===== config.mk =====
export PLATFORM = asap7
export DESIGN_NAME = hba_arbiter_flat
export DESIGN_NICKNAME = d
export VERILOG_FILES = /design/src/rtl/hba_arbiter_if.sv /design/src/rtl/hba_arbiter.sv /design/src/flat_wrapper.sv
export SDC_FILE = /design/constraint.sdc
export NUM_CORES = 1
export LEC_CHECK = 0
export ABC_AREA = 1
export ABC_CLOCK_PERIOD_IN_PS = 270
export BUFFER_PORTS_ARGS = -buffer_cell BUFx4_ASAP7_75t_R
export CORE_ASPECT_RATIO = 1.5
export CORE_MARGIN = 1.5
export CORE_UTILIZATION = 43
export CORNER = TC
export DETAILED_ROUTE_END_ITERATION = 7
export GPL_TIMING_DRIVEN = 0
export PLACE_DENSITY = 0.89
export SYNTH_ARGS = -nofsm -noshare
export SYNTH_HDL_FRONTEND = slang
export SYNTH_SLANG_ARGS = --single-unit

===== constraint.sdc =====
# times in ps, capacitances in fF
create_clock -name hba_clk -period 270 [get_ports hba_clk]
set_clock_uncertainty 20 [all_clocks]
set_input_delay 13.5 -clock hba_clk [delete_from_list [all_inputs] [get_ports hba_clk]]
set_output_delay 13.5 -clock hba_clk [all_outputs]
set_load 2 [all_outputs]

===== src/rtl/hba_arbiter_if.sv =====
// ---------------------------------------------------------------------------
// hba_arbiter_if
// Bundles the master-side request/transfer fields, the muxed slave-side bus
// and the watchdog status of the HBA arbiter.
//   master modport : the arbiter's view (takes requests and slave responses,
//                    drives grant, the muxed bus, the ack/read data to the
//                    masters and the error flag)
//   slave modport  : the environment's view (the opposite directions)
// Signals:
//   master_request / hba_mgrant                  request / one-hot grant
//   master_{abus,rnw,select,dbus}_all            packed per-master fields
//   hba_{abus,rnw,select,dbus}                   muxed bus to the slaves
//   hba_xferack_slave / hba_dbus_slave           OR of the slave responses
//   hba_xferack / hba_dbus_rd                    response to the masters
//   timeout_err / err_clear                      sticky watchdog error
// ---------------------------------------------------------------------------
interface hba_arbiter_if #(
    parameter int NUM_MASTERS = 4,
    parameter int DBUS_WIDTH  = 8,
    parameter int ADDR_WIDTH  = 12
);
    logic [NUM_MASTERS-1:0]            master_request;
    logic [NUM_MASTERS-1:0]            hba_mgrant;
    logic [NUM_MASTERS*ADDR_WIDTH-1:0] master_abus_all;
    logic [NUM_MASTERS-1:0]            master_rnw_all;
    logic [NUM_MASTERS-1:0]            master_select_all;
    logic [NUM_MASTERS*DBUS_WIDTH-1:0] master_dbus_all;
    logic [ADDR_WIDTH-1:0]             hba_abus;
    logic                              hba_rnw;
    logic                              hba_select;
    logic [DBUS_WIDTH-1:0]             hba_dbus;
    logic                              hba_xferack_slave;
    logic [DBUS_WIDTH-1:0]             hba_dbus_slave;
    logic                              hba_xferack;
    logic [DBUS_WIDTH-1:0]             hba_dbus_rd;
    logic                              timeout_err;
    logic                              err_clear;

    modport master (
        input  master_request, master_abus_all, master_rnw_all,
               master_select_all, master_dbus_all,
               hba_xferack_slave, hba_dbus_slave, err_clear,
        output hba_mgrant, hba_abus, hba_rnw, hba_select, hba_dbus,
               hba_xferack, hba_dbus_rd, timeout_err
    );

    modport slave (
        output master_request, master_abus_all, master_rnw_all,
               master_select_all, master_dbus_all,
               hba_xferack_slave, hba_dbus_slave, err_clear,
        input  hba_mgrant, hba_abus, hba_rnw, hba_select, hba_dbus,
               hba_xferack, hba_dbus_rd, timeout_err
    );
endinterface


===== src/rtl/hba_arbiter.sv =====
// ---------------------------------------------------------------------------
// hba_arbiter
// Round-robin arbiter plus bus multiplexer letting NUM_MASTERS HBA masters
// share one HBA slave bus, with a per-transfer watchdog that completes a
// transfer with an error when no slave acknowledges within XFER_TIMEOUT
// cycles.
// Ports:
//   hba_clk    : bus clock, rising edge
//   hba_reset  : asynchronous active-low reset
//   bus        : hba_arbiter_if.master (requests, grant, muxed bus,
//                slave responses, ack/read data, timeout_err/err_clear)
// ---------------------------------------------------------------------------
module hba_arbiter #(
    parameter int NUM_MASTERS  = 4,
    parameter int DBUS_WIDTH   = 8,
    parameter int ADDR_WIDTH   = 12,
    parameter int XFER_TIMEOUT = 64
) (
    input  logic          hba_clk,
    input  logic          hba_reset,
    hba_arbiter_if.master bus
);
    localparam int IDX_W = (NUM_MASTERS > 1) ? $clog2(NUM_MASTERS) : 1;
    localparam int CNT_W = $clog2(XFER_TIMEOUT) + 1;
    localparam logic [CNT_W-1:0]       CNT_LAST = CNT_W'(XFER_TIMEOUT - 1);
    localparam logic [CNT_W-1:0]       CNT_MAX  = {CNT_W{1'b1}};
    localparam logic [IDX_W-1:0]       IDX_LAST = IDX_W'(NUM_MASTERS - 1);
    localparam logic [NUM_MASTERS-1:0] ONE_HOT0 = NUM_MASTERS'(1);

    typedef enum logic [0:0] {
        ST_IDLE    = 1'b0,
        ST_GRANTED = 1'b1
    } state_t;

    state_t                 state_q, state_d;
    logic [NUM_MASTERS-1:0] grant_q, grant_d;
    logic [IDX_W-1:0]       owner_q, owner_d;
    logic [IDX_W-1:0]       ptr_q, ptr_d;
    logic [CNT_W-1:0]       cnt_q, cnt_d;
    logic                   err_q, err_d;

    logic [IDX_W:0]         pick_s;
    logic                   owner_req_s;
    logic                   owner_sel_s;
    logic [ADDR_WIDTH-1:0]  abus_s;
    logic                   rnw_s;
    logic                   select_s;
    logic [DBUS_WIDTH-1:0]  dbus_s;
    logic                   timeout_hit_s;

    // Round-robin pick: {found, index} of the first requester at ptr, ptr+1, ...
    // Scanned from the far end so the lowest offset from ptr is written last.
    function automatic logic [IDX_W:0] rr_pick(input logic [NUM_MASTERS-1:0] req,
                                               input logic [IDX_W-1:0]       ptr);
        logic [IDX_W:0]   res;
        logic [IDX_W-1:0] sel;
        int               idx;
        res = '0;
        for (int i = NUM_MASTERS - 1; i >= 0; i--) begin
            idx = int'(ptr) + i;
            if (idx >= NUM_MASTERS) begin
                idx = idx - NUM_MASTERS;
            end else begin
                idx = idx;
            end
            sel = IDX_W'(idx);
            if (req[sel]) begin
                res = {1'b1, sel};
            end else begin
                res = res;
            end
        end
        return res;
    endfunction

    assign pick_s      = rr_pick(bus.master_request, ptr_q);
    assign owner_req_s = bus.master_request[owner_q];
    assign owner_sel_s = bus.master_select_all[owner_q];

    // State register: FSM, grant, owner, rr pointer, watchdog counter, error flag.
    always_ff @(posedge hba_clk or negedge hba_reset) begin
        if (!hba_reset) begin
            state_q <= ST_IDLE;
            grant_q <= '0;
            owner_q <= '0;
            ptr_q   <= '0;
            cnt_q   <= '0;
            err_q   <= 1'b0;
        end else begin
            state_q <= state_d;
            grant_q <= grant_d;
            owner_q <= owner_d;
            ptr_q   <= ptr_d;
            cnt_q   <= cnt_d;
            err_q   <= err_d;
        end
    end

    // Next-state logic: grant in IDLE, release when owner is fully quiet.
    always_comb begin
        state_d = state_q;
        grant_d = grant_q;
        owner_d = owner_q;
        ptr_d   = ptr_q;
        case (state_q)
            ST_IDLE: begin
                if (pick_s[IDX_W]) begin
                    state_d = ST_GRANTED;
                    owner_d = pick_s[IDX_W-1:0];
                    grant_d = ONE_HOT0 << pick_s[IDX_W-1:0];
                end else begin
                    grant_d = '0;
                end
            end
            ST_GRANTED: begin
                // A dropped request with select still high keeps the grant
                // until the transfer is acked or timed out.
                if (!owner_req_s && !owner_sel_s) begin
                    state_d = ST_IDLE;
                    grant_d = '0;
                    ptr_d   = (owner_q == IDX_LAST) ? '0 : owner_q + IDX_W'(1);
                end else begin
                    grant_d = grant_q;
                end
            end
            default: begin
                state_d = ST_IDLE;
                grant_d = '0;
            end
        endcase
    end

    // Output logic: bus mux from the grant register; idle bus is all zeros.
    always_comb begin
        abus_s   = '0;
        rnw_s    = 1'b0;
        select_s = 1'b0;
        dbus_s   = '0;
        if (grant_q != '0) begin
            abus_s   = bus.master_abus_all[int'(owner_q)*ADDR_WIDTH +: ADDR_WIDTH];
            rnw_s    = bus.master_rnw_all[owner_q];
            select_s = bus.master_select_all[owner_q];
            dbus_s   = bus.master_dbus_all[int'(owner_q)*DBUS_WIDTH +: DBUS_WIDTH];
        end else begin
            abus_s   = '0;
        end
    end

    // Timeout only fires without a slave ack, so a same-cycle ack wins.
    assign timeout_hit_s = select_s && !bus.hba_xferack_slave && (cnt_q == CNT_LAST);

    // Watchdog next state: count unacked select cycles, saturate, clear on end.
    always_comb begin
        cnt_d = cnt_q;
        err_d = err_q;
        if (!select_s || bus.hba_xferack_slave || timeout_hit_s) begin
            cnt_d = '0;
        end else if (cnt_q != CNT_MAX) begin
            cnt_d = cnt_q + CNT_W'(1);
        end else begin
            cnt_d = cnt_q;
        end
        // Setting has priority over a simultaneous clear.
        if (timeout_hit_s) begin
            err_d = 1'b1;
        end else if (bus.err_clear) begin
            err_d = 1'b0;
        end else begin
            err_d = err_q;
        end
    end

    assign bus.hba_mgrant  = grant_q;
    assign bus.hba_abus    = abus_s;
    assign bus.hba_rnw     = rnw_s;
    assign bus.hba_select  = select_s;
    assign bus.hba_dbus    = dbus_s;
    assign bus.hba_xferack = bus.hba_xferack_slave | timeout_hit_s;
    assign bus.hba_dbus_rd = timeout_hit_s ? '0 : bus.hba_dbus_slave;
    assign bus.timeout_err = err_q;

endmodule

===== src/flat_wrapper.sv =====
// flat-port wrapper written by rule: the top's interface ports become plain ports
module hba_arbiter_flat 
#(
    parameter int NUM_MASTERS  = 4,
    parameter int DBUS_WIDTH   = 8,
    parameter int ADDR_WIDTH   = 12,
    parameter int XFER_TIMEOUT = 64
)
  (hba_clk, hba_reset, bus_master_request, bus_master_abus_all, bus_master_rnw_all, bus_master_select_all, bus_master_dbus_all, bus_hba_xferack_slave, bus_hba_dbus_slave, bus_err_clear, bus_hba_mgrant, bus_hba_abus, bus_hba_rnw, bus_hba_select, bus_hba_dbus, bus_hba_xferack, bus_hba_dbus_rd, bus_timeout_err);
  hba_arbiter_if #(.NUM_MASTERS(NUM_MASTERS), .DBUS_WIDTH(DBUS_WIDTH), .ADDR_WIDTH(ADDR_WIDTH)) bus_i ();
  input  logic hba_clk;
  input  logic hba_reset;
  input wire logic [$bits(bus_i.master_request)-1:0] bus_master_request;
  input wire logic [$bits(bus_i.master_abus_all)-1:0] bus_master_abus_all;
  input wire logic [$bits(bus_i.master_rnw_all)-1:0] bus_master_rnw_all;
  input wire logic [$bits(bus_i.master_select_all)-1:0] bus_master_select_all;
  input wire logic [$bits(bus_i.master_dbus_all)-1:0] bus_master_dbus_all;
  input wire logic [$bits(bus_i.hba_xferack_slave)-1:0] bus_hba_xferack_slave;
  input wire logic [$bits(bus_i.hba_dbus_slave)-1:0] bus_hba_dbus_slave;
  input wire logic [$bits(bus_i.err_clear)-1:0] bus_err_clear;
  output wire logic [$bits(bus_i.hba_mgrant)-1:0] bus_hba_mgrant;
  output wire logic [$bits(bus_i.hba_abus)-1:0] bus_hba_abus;
  output wire logic [$bits(bus_i.hba_rnw)-1:0] bus_hba_rnw;
  output wire logic [$bits(bus_i.hba_select)-1:0] bus_hba_select;
  output wire logic [$bits(bus_i.hba_dbus)-1:0] bus_hba_dbus;
  output wire logic [$bits(bus_i.hba_xferack)-1:0] bus_hba_xferack;
  output wire logic [$bits(bus_i.hba_dbus_rd)-1:0] bus_hba_dbus_rd;
  output wire logic [$bits(bus_i.timeout_err)-1:0] bus_timeout_err;
  assign bus_i.master_request = bus_master_request;
  assign bus_i.master_abus_all = bus_master_abus_all;
  assign bus_i.master_rnw_all = bus_master_rnw_all;
  assign bus_i.master_select_all = bus_master_select_all;
  assign bus_i.master_dbus_all = bus_master_dbus_all;
  assign bus_i.hba_xferack_slave = bus_hba_xferack_slave;
  assign bus_i.hba_dbus_slave = bus_hba_dbus_slave;
  assign bus_i.err_clear = bus_err_clear;
  assign bus_hba_mgrant = bus_i.hba_mgrant;
  assign bus_hba_abus = bus_i.hba_abus;
  assign bus_hba_rnw = bus_i.hba_rnw;
  assign bus_hba_select = bus_i.hba_select;
  assign bus_hba_dbus = bus_i.hba_dbus;
  assign bus_hba_xferack = bus_i.hba_xferack;
  assign bus_hba_dbus_rd = bus_i.hba_dbus_rd;
  assign bus_timeout_err = bus_i.timeout_err;
  hba_arbiter #(.NUM_MASTERS(NUM_MASTERS), .DBUS_WIDTH(DBUS_WIDTH), .ADDR_WIDTH(ADDR_WIDTH), .XFER_TIMEOUT(XFER_TIMEOUT)) u_core (.hba_clk(hba_clk), .hba_reset(hba_reset), .bus(bus_i));
endmodule

After elaboration in Yosys (flattened, before gate mapping)
Index checks and enable logic that the tools add are counted.

Output and inout bits: 36. Flip-flop bits (word level): 17. Input port bits: 104. Word-level logic and storage cells: 86.

Muxes and demuxes: 38. Bitwise gates (word level): 2. $mul: 1. Order comparisons: 9. Reductions and logical operators: 14. $add $sub $neg: 9. Equality and inequality tests: 4. Shifts and indexed selects: 3.

Operators by type and width (number): variable part select 48 x 32 -> 12 bit (1); variable part select 32 x 6 -> 8 bit (1); 2-to-1 mux 8 bit (2); less-than comparator 2 x 3 -> 1 bit, second input constant (5); binary-select mux 1 bit (select 2 bit) (7); 2-to-1 mux 7 bit (2); 2-to-1 mux 1 bit (13); 2-to-1 mux 12 bit (1); 2-to-1 mux 3 bit (4); 2-to-1 mux 2 bit (5); >= comparator 3 bit, second input constant (3); 2-to-1 mux 4 bit (2); case mux 4 bit (2 select lines) (1); subtractor 2 x 1 -> 2 bit, second input constant (4); adder 7 x 1 -> 7 bit, second input constant (1); == test 7 x 6 -> 1 bit, second input constant (1); != test 7 bit, second input constant (1); adder 2 x 2 -> 3 bit, second input constant (2); logical NOT 1 bit (4); multiplier 2 x 2 -> 4 bit, second input constant (1); AND reduction 2 bit (2); nonzero test 2 bit (2); nonzero test 4 bit (1); << shifter 1 x 2 -> 4 bit, first input constant (1); 10 further kinds (13).

Depth between registers and ports, before layout
Gate-level depths: netlist of the first run.

Depth in word-level cells: 12. Mapped depth: 10. Depth with buffers taken out: 10.

Least setup slack after synthesis of the first run
No wires, ideal clock.

Path type: reg-to-reg. From: register u_core.ptr_q[0]. To: register u_core.grant_q[1] (netlist: u_core.bus.hba_mgrant[1]). Required time: 223.2 ps. Path buffers: 1. Setup time: 26.8 ps. Stages on the path, launching flop included: 11. Clock period less this slack: 300.9 ps. Slack: -30.9 ps. Arrival: 254.1 ps. Cells stage by stage: DFFASRHQNx1 BUFx6f NAND2x1 AOI21x1 NOR2x1 OAI21x1 NAND2x1 INVx1 OAI21x1 NAND2x2 OAI21x1.

Longest elaborated chain between the ends: 12. Elaborated cells between the ends (all ways): 30. Those cells by class: 7 x add/sub; 4 x order compare; 1 x shift; 18 x mux.

RTL lines: start, declared (line hba_arbiter.sv:38) `logic [IDX_W-1:0] ptr_q, ptr_d;`; start signal, assigned (line hba_arbiter.sv:93) `ptr_q <= ptr_d;`; adder 2 x 2 -> 3 bit (line hba_arbiter.sv:60) `idx = int'(ptr) + i;`; >= comparator 3 bit or subtractor 2 x 1 -> 2 bit (tied branches) (line hba_arbiter.sv:61, hba_arbiter.sv:62); 2-to-1 mux 2 bit (line hba_arbiter.sv:61) `if (idx >= NUM_MASTERS) begin`; binary-select mux 1 bit (select 2 bit) (line hba_arbiter.sv:67) `if (req[sel]) begin`; 2-to-1 mux 1 bit (implied by the code) (line hba_arbiter.sv:67); 2-to-1 mux 3 bit (3 in series) (line hba_arbiter.sv:67); 2-to-1 mux 3 bit (*) (line hba_arbiter.sv:67); << shifter 1 x 2 -> 4 bit (line hba_arbiter.sv:110) `grant_d = ONE_HOT0 << pick_s[IDX_W-1:0];`; 2-to-1 mux 4 bit (*) (line hba_arbiter.sv:107) `if (pick_s[IDX_W]) begin`; case mux 4 bit (2 select lines) (*) (line hba_arbiter.sv:105) `case (state_q)`; end signal, assigned (line hba_arbiter.sv:91) `grant_q <= grant_d;`; end, declared (line hba_arbiter.sv:36) `logic [NUM_MASTERS-1:0] grant_q, grant_d;`.

Mark *: on every way between the ends. The rest lies on a longest branch, timed or not. The select of a mux whose other input is x is not followed. A chain may end at the register's enable or synchronous reset.

Worst setup path in the final report of the first run
From: register u_core.owner_q[0]. To: output bus_hba_dbus_rd[6].

Longest elaborated chain between the ends: 6.

RTL lines: start, declared (line hba_arbiter.sv:37) `logic [IDX_W-1:0] owner_q, owner_d;`; start signal, assigned (line hba_arbiter.sv:92) `owner_q <= owner_d;`; binary-select mux 1 bit (select 2 bit) (line hba_arbiter.sv:142) `select_s = bus.master_select_all[owner_q];`; 2-to-1 mux 1 bit (implied by the code) (line hba_arbiter.sv:142); 2-to-1 mux 1 bit (line hba_arbiter.sv:139) `if (grant_q != '0) begin`; logical AND 1 bit (2 in series) (line hba_arbiter.sv:150) `assign timeout_hit_s = select_s && !bus.hba_xferack_slave && (cnt_q == CNT_LAST);`; 2-to-1 mux 8 bit (line hba_arbiter.sv:179) `assign bus.hba_dbus_rd = timeout_hit_s ? '0 : bus.hba_dbus_slave;`; end, declared (line flat_wrapper.sv:27) `output wire logic [$bits(bus_i.hba_dbus_rd)-1:0] bus_hba_dbus_rd;`.

Every way passes these cells. The select of a mux whose other input is x is not followed.

==> summary.txt, run 1 <==
Status
  – Status: complete, but fails checks
  – Failing checks: setup timing

Logic synthesis
  – Area leader, netlist: OA21x2
  – #FFs+latches synth: 17
  – Cell area after synthesis: 32.25 um2
  – Synth Instances: 285
  – Post-synth cell types: 28
  – Xor/xnor share of the synthesized area: 2.984%
  – Compound-Gate Fraction of Synth Area: 44.17%
  – Most common cell in the netlist: OA21x2
  – YS warnings: 1
  – Commonest cells post-synth: OA21x2 (109), NAND2x1 (26), INVx1 (24)
  – Adder-cell share of the synthesized area: 0%
  – Area contributors post-synth: OA21x2 (34%), DFFASRHQNx1 (20%), NAND2x1 (7.1%)
  – Main synth FF type: DFFASRHQNx1
  – Simple-gate share of the synthesized area: 23.51%
  – Syn_area_per_cell: 0.1132 um2
  – Fraction of the yosys area taken by sequential cells: 19.98%
  – Share of the synthesized area in the top cell type: 34.49%
  – Ys async rst share: 100.0%
  – Combinational family with the most area after synthesis: compound AO/OA/AOI/OAI gates

Cells and area
  – Diode count: 0
  – Non-Filler Instances: 559
  – Filler cell count: 358
  – Final net count: 588
  – P&R area growth vs syn: 74.86%
  – Share of post-route cells with drive strength above 1: 72.46%

GRT
  – Largest net degree at the start of global routing: 18
  – Grt ovf: 0
  – Vias in the first global route: 3356
  – Global-route wire length before repair: 1.638 mm
  – Gr usage total: 9.329%

Die
  – Ports: 140
  – Core area: 72.03 um2
  – Chip height: 13.61 um
  – Die width: 10.07 um
  – Die area: 137.0 um2
  – Starting Density: 44.78%
  – Cell row count: 38

Critical path
  – Crit path capture type: primary output
  – Max FO, Critical Path: 5
  – WS Path Type: flop to primary output
  – Worst Path Required: 237 ps
  – Setup crit start kind: flop
  – Crit path arrival time: 304 ps

STA
  – Unrepaired setup endpoints after global routing: yes
  – Rel. slew slack: 76.84%
  – Setup-failing EPs final: 48
  – Least-Margin Pin Slew: 74.10 ps
  – Fin Hold WS: 1.722 ps
  – Final slew viol count: 0
  – Setup WS post-layout: -67.28 ps
  – TNS Setup: -1903 ps
  – Period utilization: 124.9%
  – Final hold vios: 0
  – Period minus WS final: 337.3 ps
  – Maximum clock rate: 2965 MHz

Clocking
  – Clk slew on worst S/H paths: 31 ps
  – CTS Sinks: 17
  – Max clock buf depth: 2
  – CTS tree: done
  – CTS buffer count: 3
  – Clock root cell: BUFx2
  – Worst skew pair latency: 46 ps
  – H-tree level count: 1

Placement
  – DP Wirelength: 848.9 um
  – GPL Wtd Cong: 0.5392
  – Dpl cells: 516
  – IO buf count: 139
  – Pre-CTS setup slack: -55.53 ps

Drt
  – Wirelength per Cell: 1.957 um
  – Routed WL: 1.094 mm
  – Vias per cell: 6.109
  – Vias after detailed routing: 3415
  – Routed Antenna Nets: 0
  – Drt drc: 0
  – Pre-antenna DRT Iters: 5
  – Initial DRC count: 37

Power and ir drop
  – Leak pwr: 55.75 nW
  – Max IR drop VDD: 6.079 mV
  – Power Density: 23130 mW/mm2

Hold path
  – Min-delay worst type: primary input to async pin

Run
  – Max Cap Viol: 0
-- final cells by class --
type | instances | area, um2 | share of cell area (%)
clock buffers | 4 | 0.2916 | 0.5171
multi-input cells | 220 | 23.90 | 42.37
well taps | 76 | 2.216 | 3.930
flip-flops and latches | 17 | 6.444 | 11.43
plain buffers | 19 | 2.624 | 4.654
tie cells | 17 | 0.7436 | 1.319
repair buffers | 178 | 18.81 | 33.35
inverters | 28 | 1.371 | 2.430
-- placed cells by master, fill, tap and decap left out, drive strengths merged --
master     netlist  final
AND2            13     13
AND3             5      5
AND4             1      1
AO21             9      9
AOI21            5      5
BUF             19    201
DFFASRHQN       17     17
INV             28     28
NAND2           29     29
NAND3            5      5
NOR2            19     19
OA21           109    109
OAI21           15     15
OR2              2      2
OR3              1      1
OR5              1      1
TIEHI            1     17
XNOR2            1      1
XOR2             5      5
-- state kept, by name, indices dropped and copies added, names as in the netlist --
name and flops:
u_core.bus.hba_mgrant 4, u_core.bus.timeout_err 1, u_core.cnt_q 7, u_core.owner_q 2, u_core.ptr_q 2, u_core.state_q 1
-- routing by layer --
metal / wire, um / vias up / GRT usage (%) / share of wire, %
M7: 0 / - / 0 / 0
M6: 0 / 0 / 0 / 0
M5: 93 / 0 / 4.656 / 8.5
M4: 120 / 81 / 2.282 / 11
M3: 526 / 268 / 19.44 / 48
M2: 353 / 1728 / 18.93 / 32
M1: - / 1338 / - / -
-- path summary, 6_finish.rpt --
kind | from | to | slack, ps | depth (start not counted)
min | hba_reset | u_core.cnt_q[1]$_DFFE_PN0P_ | 2 | 4
min reg2reg | u_core.bus.timeout_err$_DFFE_PN0P_ | u_core.bus.timeout_err$_DFFE_PN0P_ | 36 | 1
max | u_core.owner_q[0]$_DFFE_PN0P_ | bus_hba_dbus_rd[6] | -67 | 10
max reg2reg | u_core.ptr_q[0]$_DFFE_PN0P_ | u_core.bus.hba_mgrant[1]$_DFFE_PN0P_ | -25 | 11
min in group hba_clk | bus_hba_xferack_slave | u_core.cnt_q[5]$_DFFE_PN0P_ | 4 | 4
max in group asynchronous | hba_reset | u_core.ptr_q[0]$_DFFE_PN0P_ | 204 | 4
-- power breakdown --
part,total [mW],internal [mW],leakage [nW],switching (mW)
clock,0.0392,0.0151,0.273,0.0240
sequential,0.0931,0.0818,2.61,0.0113
combinational,1.17,0.671,52.9,0.501
total,1.30,0.768,55.7,0.536
-- repair_timing --
action                     in CTS  in global routing
setup endpoints to repair      45                 48
setup buffers                  24                  5
hold endpoints to repair       18                  0
resized for setup              69                  7
gates cloned                    4                  0
hold buffers                    6                  0
pin swaps                      20                 19
-- through the flow --
stage	utilization, %	area [um2]	total power [mW]
2_1_floorplan	-	33.17	0.8544
3_3_place_gp	68.83	49.57	1.071
3_5_place_dp	68.83	49.57	1.080
4_1_cts	77.27	55.65	1.276
5_1_grt	78.30	56.40	1.354
6_report	78.30	56.40	1.305
-- cells by family after synthesis --
kind of cell | after synthesis
other | 1
AND/OR/NAND/NOR | 76
flip-flops | 17
XOR/XNOR | 6
AO/OA/AOI/OAI | 138
buffers and inverters | 47
-- critical path, cell delays in order, from the launching register on --
cell         delay, ps
DFFASRHQNx1         65
BUFx6f              25
OA21x2              25
OAI21x1              8
OA21x2              25
OR2x6               23
NOR2x2              13
NAND2x2             15
BUFx6f              22
AND2x4              19
BUFx6f              16
No activity file was read; power rests on OpenSTA's default activity.
==> run 2: changes to the inputs <==
==> constraint.sdc (replaced) <==
# times in ps, capacitances in fF
create_clock -name hba_clk -period 270 [get_ports hba_clk]
set_clock_uncertainty 20 [all_clocks]
set_input_delay 27 -clock hba_clk [delete_from_list [all_inputs] [get_ports hba_clk]]
set_output_delay 27 -clock hba_clk [all_outputs]
set_load 2 [all_outputs]
==> summary.txt, run 2 (synthesized netlist as in run 1, its figures left out) <==
Clocking
  – Clk slew on worst S/H paths: 29 ps
  – CTS buffer count: 3
  – H-tree level count: 1
  – Worst skew pair latency: 46 ps
  – CTS tree: done
  – Clock root cell: BUFx2
  – CTS Sinks: 17
  – Max clock buf depth: 2

STA
  – Unrepaired setup endpoints after global routing: yes
  – Final slew viol count: 0
  – Setup WS post-layout: -81.49 ps
  – Fin Hold WS: 5.871 ps
  – Setup-failing EPs final: 48
  – Period utilization: 130.2%
  – Maximum clock rate: 2845 MHz
  – Rel. slew slack: 76.87%
  – Period minus WS final: 351.5 ps
  – Least-Margin Pin Slew: 74.02 ps
  – Final hold vios: 0

Die
  – Core area: 72.03 um2
  – Chip height: 13.61 um
  – Starting Density: 44.78%
  – Cell row count: 38
  – Die area: 137.0 um2
  – Die width: 10.07 um
  – Ports: 140

Power and ir drop
  – Max IR drop VDD: 6.553 mV
  – Power Density: 23250 mW/mm2
  – Leak pwr: 56.11 nW
  – Total power: 1.311 mW

Critical path
  – Max FO, Critical Path: 5
  – Worst Path Required: 223 ps
  – Worst r2r src: u_core.ptr_q[0]$_DFFE_PN0P_
  – Start point of the critical path: u_core.cnt_q[0]$_DFFE_PN0P_
  – FF-to-FF End: u_core.bus.hba_mgrant[3]$_DFFE_PN0P_
  – Reg2Reg Depth: 10
  – Setup crit start kind: flop
  – Critical Path End: bus_hba_dbus_rd[3]
  – Crit path capture type: primary output
  – R2r setup slk: -37 ps
  – WS Path Type: flop to primary output
  – Crit path arrival time: 304 ps

Cells and area
  – Final net count: 584
  – Share of post-route cells with drive strength above 1: 72.03%
  – Diode count: 0
  – Commonest non-fill, non-tap cell in the layout: BUFx4
  – Most flops, register: u_core.cnt_q
  – Commonest non-fill, non-tap cells in the layout: BUFx4 (121), OA21x2 (109), BUFx6f (24), NAND2x1 (24)
  – Largest register FFs: 7
  – P&R area growth vs syn: 74.77%

Drt
  – Routed Antenna Nets: 0
  – Drt drc: 0
  – Wirelength per Cell: 1.982 um
  – Pre-antenna DRT Iters: 2
  – Vias after detailed routing: 3360
  – Routed WL: 1.100 mm
  – Vias per cell: 6.054
  – Initial DRC count: 18

Placement
  – DP Wirelength: 843.2 um
  – Pre-CTS setup slack: -71.13 ps
  – IO buf count: 139
  – GPL Wtd Cong: 0.5717

Run
  – Max Cap Viol: 0

Status
  – Status: complete, but fails checks
  – Failing checks: setup timing

GRT
  – Largest net degree at the start of global routing: 18
  – Gr usage total: 9.684%
  – Vias in the first global route: 3347
  – Grt ovf: 0
  – Global-route wire length before repair: 1.687 mm

Hold path
  – Min-delay worst type: primary input to flop
==> run 2: worst max-delay path, cell delays in order, from the launching register on <==
cell and delay [ps]:
DFFASRHQNx1 69, NOR2x1 23, NAND2x1 19, NOR2x1 17, AND3x4 30, NAND2x2 14, INVx2 13, NAND2x2 15
BUFx6f 22, AND2x4 19, BUFx6f 16
==> run 2: metal layers <==
metal	track usage, %	part of all wire [%]	vias to the layer above	wire, um
M1	-	-	1330	-
M2	19.09	33	1708	358
M3	20.61	48	252	528
M4	2.643	11	70	119
M5	4.626	8.5	0	94
M6	0	0	0	0
M7	0	0	-	0
==> run 2: timing repair <==
action                                  in CTS  in global routing
setup buffers                               23                  2
hold endpoints to repair                    18                  0
hold buffers                                 5                  0
gates resized for setup                     83                  2
endpoints found under the setup margin      45                 48
gates cloned                                 5                  0
pin swaps                                   23                 10
==> run 2: worst min path at each step <==
| stage | end | from | cells past startpoint | slack [ps] |
|---|---|---|---|---|
| 2_1_floorplan | u_core.bus.hba_mgrant[0]$_DFFE_PN0P_ | hba_reset | 0 | -14 |
| 3_3_place_gp | u_core.bus.hba_mgrant[0]$_DFFE_PN0P_ | hba_reset | 1 | 15 |
| 3_5_place_dp | u_core.bus.hba_mgrant[0]$_DFFE_PN0P_ | hba_reset | 1 | 15 |
| 4_1_cts | u_core.bus.timeout_err$_DFFE_PN0P_ | bus_err_clear | 4 | 3 |
| 5_1_grt | u_core.bus.timeout_err$_DFFE_PN0P_ | bus_err_clear | 4 | 4 |
| 6_report | u_core.bus.timeout_err$_DFFE_PN0P_ | bus_err_clear | 4 | 6 |
==> run 2: through the flow <==
stage	cells	cell area [um2]	TNS, ps	util (%)
floorplan	301	33.29	-355.9	-
global placement	516	49.69	-1302	68.99
detailed placement	516	49.69	-1397	68.99
CTS	553	56.07	-2293	77.85
global route	555	56.37	-2771	78.26
finish	555	56.37	-2354	78.26
==> run 2: power breakdown <==
part | total [mW] | internal (mW) | switching, mW
clock | 0.0514 | 0.0269 | 0.0245
combinational | 1.16 | 0.667 | 0.496
sequential | 0.0969 | 0.0818 | 0.0151
total | 1.31 | 0.776 | 0.535
==> run 2: layout make-up <==
class,instances,area [um2]
fillers,331,15.66
flip-flops and latches,17,6.444
clock buffers,4,0.4228
repair buffers,174,18.69
multi-input cells,220,23.84
plain buffers,19,2.668
tie cells,17,0.7436
inverters,28,1.341
well taps,76,2.216
==> run 3: changes to the inputs <==
Settings changed: PLACE_DENSITY 0.89 to 0.83.
==> summary.txt, run 3 (synthesized netlist as in run 1, its figures left out) <==
Status
  – Status: complete, but fails checks
  – Failing checks: setup timing

STA
  – Final slew viol count: 0
  – Least-Margin Pin Slew: 76.34 ps
  – Rel. slew slack: 76.14%
  – TNS Setup: -2348 ps
  – Setup-failing EPs final: 47
  – Unrepaired setup endpoints after global routing: yes
  – Period utilization: 126.9%
  – Maximum clock rate: 2919 MHz
  – Final hold vios: 0
  – Period minus WS final: 342.6 ps
  – Setup WS post-layout: -72.64 ps

Power and ir drop
  – Leak pwr: 58.14 nW
  – Clock share of power: 2.8%
  – Combinational group share of total power: 90.6%
  – Psw: 0.5667 mW
  – Max IR drop VDD: 6.916 mV
  – Switching share of total power: 40.37%
  – Internal power: 0.8371 mW
  – Sequential Power Share: 6.7%
  – Power Density: 24350 mW/mm2

GRT
  – Vias in the first global route: 3335
  – M4 usage: 2.282%
  – GR peak layer: M3
  – Largest net degree at the start of global routing: 18
  – Grt ovf: 0
  – M2 Track Usage GR: 19.62%
  – Global-route wire length before repair: 1.657 mm
  – Gr usage total: 9.552%
  – M3 Resource Use GR: 20.25%

Placement
  – Pre-CTS setup slack: -70.81 ps
  – DP Wirelength: 858 um
  – GPL Wtd Cong: 0.5682
  – IO buf count: 139

Drt
  – Routed WL: 1.126 mm
  – Wirelength per Cell: 2.004 um
  – Vias after detailed routing: 3456
  – Initial DRC count: 34
  – Routed wl M4: 122 um
  – Routed Antenna Nets: 0
  – Vias per cell: 6.149
  – M3 WL: 538 um
  – Drt drc: 0
  – Pre-antenna DRT Iters: 2
  – WL M2: 388 um

Run
  – Max Cap Viol: 0

Clocking
  – Worst skew pair latency: 45 ps
  – Max clock buf depth: 2
  – Clk slew on worst S/H paths: 30 ps
  – Clock root cell: BUFx2
  – CTS tree: done
  – CTS Sinks: 17
  – CTS buffer count: 3
  – H-tree level count: 1

Critical path
  – Critical-path cell with the highest stage delay: DFFASRHQNx1
  – Setup crit start kind: flop
  – Worst Path Required: 223 ps
  – Reg2Reg Depth: 11
  – Crit path arrival time: 296 ps
  – CP top delay family: simple AND/OR/NAND/NOR gates
  – Crit path capture type: primary output
  – Crit path buf inv count: 2
  – Start point of the critical path: u_core.owner_q[0]$_DFFE_PN0P_
  – CP cell instances: BUFx6f, OA21x2, OAI21x1, OA21x2, OR2x6, NOR2x2, NAND2x2, AND2x2, BUFx6f
  – CP max stage delay: 65 ps
  – WS Path Type: flop to primary output
  – Max FO, Critical Path: 4
  – FF-to-FF End: u_core.bus.hba_mgrant[3]$_DFFE_PN0P_
  – Worst r2r src: u_core.owner_q[0]$_DFFE_PN0P_
  – R2r setup slk: -37 ps

Cells and area
  – Post-layout util: 80.06%
  – Final net count: 591
  – Largest register FFs: 7
  – Commonest non-fill, non-tap cells in the layout: OA21x2 (109), BUFx4 (109), BUFx6f (38)
  – Diode count: 0
  – P&R area growth vs syn: 78.80%
  – Most flops, register: u_core.cnt_q
  – Share of post-route cells with drive strength above 1: 73.46%

Hold path
  – Min-delay worst type: primary input to async pin

Die
  – Core area: 72.03 um2
  – Chip height: 13.61 um
  – Ports: 140
  – Starting Density: 44.78%
  – Die width: 10.07 um
  – Cell row count: 38
  – Die area: 137.0 um2
-- run 3: cell count changes in the layout (fill, tap and decap cells not counted), moves of 5 or more --
cell    previous run  this run
BUFx4            121       109
AND2x2             2         9
AND2x4            11         4
BUFx6f            24        38
BUFx3             22        27
-- run 3: power groups by stage --
stage,registers [mW],clock network [mW],logic (mW)
3_5_place_dp,0.0999,0,0.985
4_1_cts,0.0933,0.0387,1.26
5_1_grt,0.0941,0.0409,1.32
3_3_place_gp,0.0992,0,0.977
6_report,0.0934,0.0387,1.27
2_1_floorplan,0.0977,0,0.759
-- run 3: layout make-up --
cell class,instances,area [um2]
well taps,76,2.216
repair buffers,180,19.90
plain buffers,19,2.785
flip-flops and latches,17,6.444
clock buffers,4,0.2916
fillers,349,14.36
tie cells,17,0.7436
inverters,28,1.414
multi-input cells,221,23.87
-- run 3: repair_timing --
action,CTS,global route
gates cloned,6,0
resized for setup,109,8
pin swaps,47,40
setup buffers,27,8
hold endpoints to repair,18,0
endpoints found under the setup margin,45,48
hold buffers,4,0
-- run 3: layer usage --
layer,vias up,part of all wire [%]
M2,1769,34
M1,1345,-
M7,-,0
M3,277,48
M6,0,0
M4,65,11
M5,0,6.7
-- run 3: tightest hold or removal path: cells and delay by family --
kind	cells	cell delay, ps
buf+inv	3	75
-- run 3: worst max path at each step --
stage	end	depth (start not counted)
global placement	bus_hba_dbus_rd[4]	9
finish	bus_hba_dbus_rd[4]	9
detailed placement	bus_hba_dbus_rd[1]	9
CTS	bus_hba_dbus_rd[2]	9
floorplan	bus_hba_dbus_rd[0]	8
global route	bus_hba_dbus_rd[0]	9
-- run 3: metrics by stage --
stage | cells | total power, mW | hold slack [ps] | instance area, um2
2_1_floorplan | 301 | 0.8570 | -14.16 | 33.29
3_3_place_gp | 516 | 1.076 | 15.35 | 49.69
3_5_place_dp | 516 | 1.085 | 15.24 | 49.69
4_1_cts | 557 | 1.394 | 1.094 | 57.07
5_1_grt | 562 | 1.452 | 2.051 | 57.66
6_report | 562 | 1.404 | 0.9341 | 57.66
